`src/rtl/sc_level_pkg.sv`:
```
// Shared types and sizing helpers for the RoadFighter level sequencer.
package sc_level_pkg;

    typedef enum logic [2:0] {
        MESSAGE   = 3'd0,
        PLAY      = 3'd1,
        CRASH     = 3'd2,
        LEVEL_END = 3'd3,
        END       = 3'd4
    } levelState_t;

    localparam int unsigned TARGETS_MAX_W = 256;

    function automatic int unsigned levelWidth(input int unsigned numLevels);
        return (numLevels > 1) ? $clog2(numLevels) : 1;
    endfunction

    function automatic int unsigned timerWidth(input int unsigned msgCycles,
                                               input int unsigned crashCycles);
        int unsigned longest;
        longest = (msgCycles > crashCycles) ? msgCycles : crashCycles;
        return (longest > 1) ? $clog2(longest) : 1;
    endfunction

    // Level i's target sits at [i*width +: width] of the packed vector.
    function automatic logic [31:0] targetSlice(input logic [TARGETS_MAX_W-1:0] targets,
                                                input int unsigned level,
                                                input int unsigned width);
        return 32'(targets >> (level * width)) & ((32'd1 << width) - 32'd1);
    endfunction

endpackage

```
`src/rtl/sc_cycle_timer.sv`:
```
// Loadable down-counter that parks at zero; shared by the message and crash phases.
module sc_cycle_timer #(
    parameter int unsigned       WIDTH       = 2,
    parameter logic [WIDTH-1:0]  RESET_VALUE = '0
) (
    input  logic              clock50,
    input  logic              resetInLow,
    input  logic              load,
    input  logic [WIDTH-1:0]  loadValue,
    input  logic              countEnable,
    output logic              atZero
);

    logic [WIDTH-1:0] count;

    always_ff @(posedge clock50) begin
        if (!resetInLow) begin
            count <= RESET_VALUE;
        end else if (load) begin
            count <= loadValue;
        end else if (countEnable && !atZero) begin
            count <= count - WIDTH'(1);
        end
    end

    assign atZero = (count == '0);

endmodule

```
`src/rtl/sc_level_sequencer.sv`:
```
// Game-level sequencer: owns level/progress counters and drives active-low status strobes.
//   state     | meaning
//   MESSAGE   | "LEVEL n" banner shown for MSG_CYCLES clocks
//   PLAY      | ticks advance progress; crash or target reached leaves
//   CRASH     | freeze for CRASH_CYCLES clocks, progress held
//   LEVEL_END | one-cycle level-complete pulse
//   END       | game over, waits for restart
module sc_level_sequencer
    import sc_level_pkg::*;
#(
    parameter int unsigned                         NUM_LEVELS    = 4,
    parameter int unsigned                         PROGRESS_W    = 5,
    parameter logic [NUM_LEVELS*PROGRESS_W-1:0]    LEVEL_TARGETS = {5'd30, 5'd21, 5'd17, 5'd17},
    parameter int unsigned                         MSG_CYCLES    = 50_000_000,
    parameter int unsigned                         CRASH_CYCLES  = 25_000_000,
    localparam int unsigned                        LEVEL_W       = levelWidth(NUM_LEVELS),
    localparam int unsigned                        TIMER_W       = timerWidth(MSG_CYCLES, CRASH_CYCLES)
) (
    input  logic                   SC_LEVEL_SEQUENCER_CLOCK_50,
    input  logic                   SC_LEVEL_SEQUENCER_RESET_InLow,
    input  logic                   SC_LEVEL_SEQUENCER_Tick_InLow,
    input  logic                   SC_LEVEL_SEQUENCER_Crash_InLow,
    input  logic                   SC_LEVEL_SEQUENCER_Restart_InLow,
    output logic [LEVEL_W-1:0]     SC_LEVEL_SEQUENCER_CurrentLevel_Out,
    output logic [PROGRESS_W-1:0]  SC_LEVEL_SEQUENCER_Progress_Out,
    output logic                   SC_LEVEL_SEQUENCER_Message_OutLow,
    output logic                   SC_LEVEL_SEQUENCER_Freeze_OutLow,
    output logic                   SC_LEVEL_SEQUENCER_LevelEnd_OutLow,
    output logic                   SC_LEVEL_SEQUENCER_GameEnd_OutLow
);

    localparam logic [TARGETS_MAX_W-1:0] TARGETS_PADDED = TARGETS_MAX_W'(LEVEL_TARGETS);
    localparam logic [TIMER_W-1:0]       MSG_LOAD       = TIMER_W'(MSG_CYCLES - 1);
    localparam logic [TIMER_W-1:0]       CRASH_LOAD     = TIMER_W'(CRASH_CYCLES - 1);
    localparam logic [LEVEL_W-1:0]       LAST_LEVEL     = LEVEL_W'(NUM_LEVELS - 1);

    levelState_t              state;
    logic [LEVEL_W-1:0]       level;
    logic [PROGRESS_W-1:0]    progress;
    logic [PROGRESS_W-1:0]    levelTarget;
    logic                     levelDone;
    logic                     lastLevel;
    logic                     timerLoad;
    logic [TIMER_W-1:0]       timerLoadValue;
    logic                     timerEnable;
    logic                     timerZero;
    logic                     messageLow;
    logic                     freezeLow;
    logic                     levelEndLow;
    logic                     gameEndLow;

    assign levelTarget = PROGRESS_W'(targetSlice(TARGETS_PADDED, 32'(level), PROGRESS_W));
    assign levelDone   = (progress == levelTarget);
    assign lastLevel   = (level == LAST_LEVEL);
    assign timerEnable = (state == MESSAGE) || (state == CRASH);

    // Timer reloads mirror the FSM transitions that enter MESSAGE or CRASH.
    always_comb begin
        timerLoad      = 1'b0;
        timerLoadValue = MSG_LOAD;
        case (state)
            PLAY: begin
                if (!levelDone && !SC_LEVEL_SEQUENCER_Crash_InLow) begin
                    timerLoad      = 1'b1;
                    timerLoadValue = CRASH_LOAD;
                end
            end
            LEVEL_END: timerLoad = !lastLevel;
            END:       timerLoad = !SC_LEVEL_SEQUENCER_Restart_InLow;
            MESSAGE, CRASH: ;
            default:   timerLoad = 1'b1;
        endcase
    end

    sc_cycle_timer #(
        .WIDTH       (TIMER_W),
        .RESET_VALUE (MSG_LOAD)
    ) phaseTimer (
        .clock50     (SC_LEVEL_SEQUENCER_CLOCK_50),
        .resetInLow  (SC_LEVEL_SEQUENCER_RESET_InLow),
        .load        (timerLoad),
        .loadValue   (timerLoadValue),
        .countEnable (timerEnable),
        .atZero      (timerZero)
    );

    // Strobes are registered alongside the state so they decode the state being entered.
    always_ff @(posedge SC_LEVEL_SEQUENCER_CLOCK_50) begin
        if (!SC_LEVEL_SEQUENCER_RESET_InLow) begin
            state       <= MESSAGE;
            level       <= '0;
            progress    <= '0;
            messageLow  <= 1'b0;
            freezeLow   <= 1'b1;
            levelEndLow <= 1'b1;
            gameEndLow  <= 1'b1;
        end else begin
            case (state)
                MESSAGE: begin
                    if (timerZero) begin
                        state      <= PLAY;
                        messageLow <= 1'b1;
                    end
                end
                PLAY: begin
                    if (levelDone) begin
                        state       <= LEVEL_END;
                        levelEndLow <= 1'b0;
                    end else if (!SC_LEVEL_SEQUENCER_Crash_InLow) begin
                        state     <= CRASH;
                        freezeLow <= 1'b0;
                    end else if (!SC_LEVEL_SEQUENCER_Tick_InLow) begin
                        progress <= progress + PROGRESS_W'(1);
                    end
                end
                CRASH: begin
                    if (timerZero) begin
                        state     <= PLAY;
                        freezeLow <= 1'b1;
                    end
                end
                LEVEL_END: begin
                    levelEndLow <= 1'b1;
                    if (lastLevel) begin
                        state      <= END;
                        gameEndLow <= 1'b0;
                    end else begin
                        state      <= MESSAGE;
                        level      <= level + LEVEL_W'(1);
                        progress   <= '0;
                        messageLow <= 1'b0;
                    end
                end
                END: begin
                    if (!SC_LEVEL_SEQUENCER_Restart_InLow) begin
                        state      <= MESSAGE;
                        level      <= '0;
                        progress   <= '0;
                        messageLow <= 1'b0;
                        gameEndLow <= 1'b1;
                    end
                end
                default: begin
                    state       <= MESSAGE;
                    level       <= '0;
                    progress    <= '0;
                    messageLow  <= 1'b0;
                    freezeLow   <= 1'b1;
                    levelEndLow <= 1'b1;
                    gameEndLow  <= 1'b1;
                end
            endcase
        end
    end

    assign SC_LEVEL_SEQUENCER_CurrentLevel_Out = level;
    assign SC_LEVEL_SEQUENCER_Progress_Out     = progress;
    assign SC_LEVEL_SEQUENCER_Message_OutLow    = messageLow;
    assign SC_LEVEL_SEQUENCER_Freeze_OutLow     = freezeLow;
    assign SC_LEVEL_SEQUENCER_LevelEnd_OutLow   = levelEndLow;
    assign SC_LEVEL_SEQUENCER_GameEnd_OutLow    = gameEndLow;

endmodule

```
`config.mk`:
```
export PLATFORM = asap7
export DESIGN_NAME = sc_level_sequencer
export DESIGN_NICKNAME = d
export VERILOG_FILES = /design/src/rtl/sc_level_pkg.sv /design/src/rtl/sc_cycle_timer.sv /design/src/rtl/sc_level_sequencer.sv
export SDC_FILE = /design/constraint.sdc
export NUM_CORES = 1
export LEC_CHECK = 0
export BUFFER_PORTS_ARGS = -buffer_cell BUFx2_ASAP7_75t_R
export CAP_MARGIN = 0
export CORE_MARGIN = 1
export CORE_UTILIZATION = 54
export CORNER = TC
export CTS_CLUSTER_SIZE = 25
export DETAILED_ROUTE_END_ITERATION = 12
export GPL_ROUTABILITY_DRIVEN = 0
export HOLD_SLACK_MARGIN = 8.0
export MAX_ROUTING_LAYER = M5
export PLACE_DENSITY_LB_ADDON = 0.08
export SYNTH_ARGS = -nofsm -noshare
export SYNTH_HDL_FRONTEND = slang
export SYNTH_SLANG_ARGS = --single-unit
```
`constraint.sdc`:
```
# times in ps, capacitances in fF
create_clock -name SC_LEVEL_SEQUENCER_CLOCK_50 -period 260 [get_ports SC_LEVEL_SEQUENCER_CLOCK_50]
set_input_delay 39 -clock SC_LEVEL_SEQUENCER_CLOCK_50 [delete_from_list [all_inputs] [get_ports SC_LEVEL_SEQUENCER_CLOCK_50]]
set_output_delay 39 -clock SC_LEVEL_SEQUENCER_CLOCK_50 [all_outputs]
set_load 1 [all_outputs]
```
==> results of run 1 <==
==> layout by cell type, fill, tap and decap left out, drive strengths merged <==
cell / count
OAI21: 3
OR4: 5
AO32: 5
NAND2: 12
NOR2: 6
AND5: 7
AOI21: 11
BUF: 97
AND4: 19
DFFHQN: 40
OR3: 8
AO211: 1
OA21: 9
AND2: 16
XOR2: 4
OR2: 12
XNOR2: 14
NAND3: 1
AO221: 1
AO21: 15
INV: 20
AND3: 19
OA211: 5
MAJ: 1
==> area by class of cell <==
cell class | count | area, µm² | share of cell area
timing repair buffer | 90 | 7.98 | 0.186
clock buffer | 7 | 1.01 | 0.0235
multi-input combinational | 174 | 19.6 | 0.458
clock inverter | 1 | 0.0729 | 0.00170
inverter | 19 | 0.831 | 0.0194
sequential | 40 | 11.7 | 0.272
tap | 56 | 1.63 | 0.0381
==> synth_stat cells (2+ instances only) <==
cell / instances
BUFx3: 3
BUFx2: 3
XOR2x2: 4
OA21x2: 9
AND2x2: 15
BUFx6f: 2
OA211x2: 5
AND3x1: 18
OR3x1: 8
AND5x1: 6
OAI21x1: 3
XNOR2x1: 4
AND4x2: 10
XNOR2x2: 10
AO32x1: 5
AO21x1: 15
OR2x2: 12
AOI21x1: 11
OR4x1: 4
DFFHQNx1: 40
NAND2x1: 12
NOR2x1: 6
INVx1: 19
AND4x1: 9
==> metrics by stage <==
| step | instances | util |
|---|---|---|
| finish | 387 | 0.738 |
| global route | 387 | 0.738 |
| CTS | 383 | 0.730 |
| detailed placement | 365 | 0.691 |
| global placement | 365 | 0.691 |
| floorplan | 243 | - |
==> worst reg2reg max path, stage delays in order (launching register included) <==
cell,delay [ps]
DFFHQNx1,72
AND4x2,41
AND4x2,40
AOI21x1,26
BUFx3,32
AND2x4,21
XNOR2x2,27
OA21x2,20
==> cells by family after synthesis <==
| group | synth area share |
|---|---|
| fa+ha+maj | 0.00407 |
| buf+inv | 0.0583 |
| xor+xnor | 0.0912 |
| compound gates | 0.168 |
| flops | 0.361 |
| simple gates | 0.318 |
==> report_power, final <==
group / leakage, nW / switching (mW) / internal [mW]
Sequential: 8.62 / 0.000917 / 0.182
Clock: 1.44 / 0.0642 / 0.0753
Combinational: 41.7 / 0.00799 / 0.00902
==> what timing repair did <==
action | 4_1_cts | 5_1_grt
pin swaps | 13 | 12
gates cloned | 1 | 0
gates resized for setup | 5 | 4
endpoints found under the setup margin | 34 | 36
setup buffers | 9 | 6
==> how the worst min path moves through the flow <==
stage	endpoint	slack, ps	cells after the start	start
finish	SC_LEVEL_SEQUENCER_LevelEnd_OutLow	29	2	SC_LEVEL_SEQUENCER_RESET_InLow
floorplan	phaseTimer.count[25]	60	2	phaseTimer.count[25]
global placement	phaseTimer.count[25]	64	2	phaseTimer.count[25]
CTS	SC_LEVEL_SEQUENCER_LevelEnd_OutLow	24	2	SC_LEVEL_SEQUENCER_RESET_InLow
global route	SC_LEVEL_SEQUENCER_LevelEnd_OutLow	26	2	SC_LEVEL_SEQUENCER_RESET_InLow
detailed placement	phaseTimer.count[25]	64	2	phaseTimer.count[25]
==> layer usage <==
metal,GRT usage,vias up
M1,-,1033
M6,-,0
M2,0.191,1379
M3,0.165,119
M4,0.0181,13
M7,-,-
M5,0.0220,0
==> sequential cells by signal, summed over array words and instances (netlist names) <==
signal                               cells
SC_LEVEL_SEQUENCER_Freeze_OutLow         1
SC_LEVEL_SEQUENCER_GameEnd_OutLow        1
SC_LEVEL_SEQUENCER_Progress_Out          5
SC_LEVEL_SEQUENCER_Message_OutLow        1
state                                    3
SC_LEVEL_SEQUENCER_CurrentLevel_Out      2
SC_LEVEL_SEQUENCER_LevelEnd_OutLow       1
phaseTimer.count                        26
==> metrics.md, run 1 <==
| Metric | Value |
|---|---|
| Setup slack, reg-to-reg | `-32 ps` |
| Die H | `9.73 µm` |
| Area grow syn2layout | `32.6%` |
| Max incr delay on CP | `72 ps` |
| Crit-path slowest cell | `DFFHQNx1` |
| Root buffer cell | `BUFx2` |
| Total Power | `0.339 mW` |
| Maximum vdd drop | `4.73 mV` |
| First-pass GRT wire length | `1.03 mm` |
| Initial Utilization | `0.557` |
| Die area | `94.7 µm²` |
| Largest cells by area after synthesis | `DFFHQNx1, XNOR2x2, AND3x1` |
| Final Setup Violations | `35` |
| Arrival time worst endpoint | `335 ps` |
| Crit. Startpoint | `phaseTimer.count[7]` |
| Cell taking the most area after synthesis | `DFFHQNx1` |
| Power per cell area | `7920 nW/µm²` |
| Worst Setup EP | `phaseTimer.count[18]` |
| # diodes | `0` |
| Slew Viols, Final | `0` |
| Remaining global-route overflow | `0` |
| Clock sink count | `40` |
| CTS H-tree depth | `2` |
| Vias per cell | `6.57` |
| Layout cell share with drive strength beyond 1 | `0.526` |
| Hold_buf cts | `0` |
| Worst Tran Pin Value | `just under 100 ps` |
| CP Buf/Inv Count | `1` |
| TritonCTS buffer count | `5` |
| Crit path max fanout | `6` |
| WP data required | `approximately 300 ps` |
| Max clock buf depth | `2` |
| Synthesis-stage register bit count | `40` |
| Cell Area, Placed | `40.1 µm²` |
| TritonCTS clock tree | `built` |
| Synth Area per Inst | `about 0.13 µm²` |
| Nets | `335` |
| Final antenna-violating net count | `0` |
| Worst r2r path cells | `7` |
| Crit-path cells | `AND4x2 -> AND4x2 -> AOI21x1 -> BUFx3 -> AND2x4 -> XNOR2x2 -> OA21x2` |
| WL/cell | `~1.6 µm` |
| CP top delay family | `simple AND/OR/NAND/NOR gates` |
| Top sig layer | `M5` |
| Vias | `2544` |
| Status | `finished with violations` |
| Crit path launch type | `register` |
| Routed WL | `~640 µm` |
| Clock skew | `6.63 ps` |
| Gr usage total | `0.107` |
| Period utilization | `1.12` |
| Period minus WS final | `292 ps` |
| Critical path depth | `7` |
| Asr flop ratio synth | `0` |
| Syn_nets | `248` |
| Initial DRC count | `36` |
| Routed M3 length | `311 µm` |
| IO Pins | `16` |
| Crit Path Class | `reg2reg` |
| # DRC | `0` |
| Max-capacitance violation count | `0` |
| R2R Path Start | `phaseTimer.count[7]` |
| Most used cell, CP | `AND4x2` |
| Filler cells | `304` |
| Core area | `58.0 µm²` |
| Hold WS | `29.1 ps` |
| Syn Inst Count | `243` |
| Reg2reg end | `phaseTimer.count[18]` |
| Die Width | `9.73 µm` |
| Worst slack, placed | `-28.5 ps` |
| PortBufs | `15` |
| Ys flop type | `DFFHQNx1` |
| Hold WC Path Type | `in2reg` |
| Synthesized cell area | `32.3 µm²` |
| HPWL after DPL | `477 µm` |
| Fmax | `3.42 GHz` |
| M4 wire len | `39 µm` |
| First-pass iteration count of the detailed router | `2` |
| Setup TNS | `-807 ps` |
| Headroom to the max-slew limit | `0.689` |
| Final Hold Viols | `0` |
| Worst setup margin | `-32.1 ps` |
| Number of global-route vias before repair | `2357` |
| CTS clk-pin slew, worst paths | `41 ps` |
| CP endpoint kind | `register` |
| Top-area cell type share of the netlist area | `0.361` |
| Number of distinct library cells after synthesis | `34` |
| Fraction of the yosys area taken by sequential cells | `0.361` |
| Failing checks | `setup timing` |
| Unrepaired setup endpoints after global routing | `true` |
| Leakage | `about 52 nW` |
| Yosys warning total | `1` |
| Largest net degree at the start of global routing | `26` |
| M2 Routed Length | `272 µm` |
| Core Rows | `28` |
| Clk Latency, worst-skew pair | `roughly 56 ps` |
| Cell area after layout | `~43 µm²` |
(Power assumes the default switching activity.)
==> run 2, diff against run 1 <==
--- a/config.mk
+++ b/config.mk
@@ -8,7 +8,7 @@
 export BUFFER_PORTS_ARGS = -buffer_cell BUFx2_ASAP7_75t_R
 export CAP_MARGIN = 0
 export CORE_MARGIN = 1
-export CORE_UTILIZATION = 54
+export CORE_UTILIZATION = 40
 export CORNER = TC
 export CTS_CLUSTER_SIZE = 25
 export DETAILED_ROUTE_END_ITERATION = 12
==> metrics.md, run 2 (synthesis results as in run 1) <==
| Metric | Value |
|---|---|
| Power per cell area | `7240 nW/µm²` |
| TritonCTS clock tree | `built` |
| Worst slack, placed | `-38.9 ps` |
| Min-Delay Endpoint | `SC_LEVEL_SEQUENCER_LevelEnd_OutLow` |
| HPWL after DPL | `roughly 500 µm` |
| Pint | `between 0.2 and 0.25 mW` |
| Number of global-route vias before repair | `~2500` |
| Vias | `2472` |
| Crit path max fanout | `6` |
| Remaining global-route overflow | `0` |
| Setup slack, reg-to-reg | `-28 ps` |
| # diodes | `0` |
| Final Setup Violations | `34` |
| Switching portion of total power | `0.222` |
| Util after Layout | `0.576` |
| Nets | `347` |
| # DRC | `0` |
| Failing checks | `setup timing` |
| Commonest non-fill, non-tap cell in the layout | `BUFx3` |
| WP data required | `308 ps` |
| Worst Tran Pin Value | `98.1 ps` |
| Layout cell share with drive strength beyond 1 | `0.554` |
| Root buffer cell | `BUFx2` |
| Status | `finished with violations` |
| Slew Viols, Final | `0` |
| Final antenna-violating net count | `0` |
| Leakage | `54.6 nW` |
| Period minus WS final | `288 ps` |
| First-pass iteration count of the detailed router | `3` |
| Flop pwr share | `0.569` |
| CTS clk-pin slew, worst paths | `40 ps` |
| Clock sink count | `40` |
| P_sw | `0.0712 mW` |
| Core Rows | `32` |
| CP endpoint kind | `register` |
| Worst r2r path cells | `8` |
| Reg2reg end | `phaseTimer.count[1]` |
| TritonCTS buffer count | `5` |
| Register Area | `11.7 µm²` |
| Die area | `121 µm²` |
| R2R Path Start | `phaseTimer.count[4]` |
| Fmax | `3.47 GHz` |
| Setup TNS | `-670 ps` |
| Hold path start | `SC_LEVEL_SEQUENCER_RESET_InLow` |
| Die Width | `11.0 µm` |
| Area grow syn2layout | `37.4%` |
| Final Hold Viols | `0` |
| Vias per cell | `between 6 and 7` |
| Hold WS | `25.8 ps` |
| Clk Latency, worst-skew pair | `55 ps` |
| Most frequent cells in the layout | `BUFx3, DFFHQNx1, BUFx2` |
| Initial DRC count | `25` |
| Core area | `77.0 µm²` |
| Arrival time worst endpoint | `around 340 ps` |
| Routed WL | `632 µm` |
| PortBufs | `15` |
| Max reg flops | `26` |
| Crit path launch type | `register` |
| Worst setup margin | `-28.3 ps` |
| Max-capacitance violation count | `0` |
| Die H | `11.0 µm` |
| Period utilization | `1.11` |
| IO Pins | `16` |
| Gr usage total | `0.0862` |
| Clock skew | `around 5.5 ps` |
| WL/cell | `1.55 µm` |
| First-pass GRT wire length | `1.06 mm` |
| CTS H-tree depth | `2` |
| Hold path cells | `2` |
| Filler cells | `421` |
| Maximum vdd drop | `2.00 mV` |
| Unrepaired setup endpoints after global routing | `true` |
| Combinational Power Share | `0.055` |
| Multi-input gate area | `19.9 µm²` |
| Max clock buf depth | `2` |
| Clock share of power | `0.376` |
| Crit Path Class | `reg2reg` |
| Hold WC Path Type | `in2reg` |
| Initial Utilization | `0.419` |
| Largest net degree at the start of global routing | `26` |
| Top reg by flops | `phaseTimer.count` |
| Headroom to the max-slew limit | `0.693` |
run 2: timing repair:
| item | 4_1_cts | 5_1_grt |
|---|---|---|
| gates cloned | 0 | 1 |
| hold buffers | 0 | 0 |
| resized for setup | 2 | 11 |
| pin swaps | 14 | 24 |
| setup endpoints to repair | 35 | 35 |
| endpoints found under the hold margin | 0 | 0 |
| setup buffers | 8 | 7 |
run 2: layout make-up:
class                      count  area share
sequential                    40       0.263
clock buffer                   8      0.0201
multi-input combinational    174       0.448
timing repair buffer         102       0.208
inverter                      19      0.0187
tap                           64      0.0421
run 2: per-stage QoR:
step | total power [mW] | cell area [µm²] | cells
final | 0.321 | 44.3 | 407
after global routing | 0.330 | 44.3 | 407
after CTS | 0.323 | 42.9 | 399
after detailed placement | 0.207 | 41.2 | 383
after global placement | 0.207 | 41.2 | 383
after floorplan | 0.202 | 32.9 | 243
run 2: how the worst max path moves through the flow:
stage,startpoint,end,slack [ps],cells after the start
global placement,phaseTimer.count[6],phaseTimer.count[14],-33,7
global route,phaseTimer.count[3],phaseTimer.count[1],-36,8
CTS,phaseTimer.count[11],phaseTimer.count[14],-31,7
floorplan,phaseTimer.count[0],phaseTimer.count[23],-34,7
detailed placement,phaseTimer.count[6],phaseTimer.count[14],-39,7
finish,phaseTimer.count[4],phaseTimer.count[1],-28,8
run 2: worst max-delay path, cell delays in order, from the launching register on:
cell and delay, ps:
DFFHQNx1 64, AND5x2 46, AND4x2 39, AOI21x1 26
BUFx6f 27, BUFx6f 17, AND2x4 17, XNOR2x2 27
OR2x2 18
run 2: routing by layer:
layer	global-route usage	vias to the layer above	wire length (µm)
M1	-	1056	-
M7	-	-	0
M4	0.0149	12	23
M6	-	0	0
M2	0.146	1344	268
M5	0.0161	0	10
M3	0.143	60	328
run 2: power by group through the flow:
stage | Clock, mW | Combinational [mW] | Sequential (mW)
global route | 0.129 | 0.0185 | 0.183
detailed placement | 0 | 0.0163 | 0.191
CTS | 0.124 | 0.0164 | 0.183
floorplan | 0 | 0.0105 | 0.192
global placement | 0 | 0.0164 | 0.191
finish | 0.121 | 0.0176 | 0.183
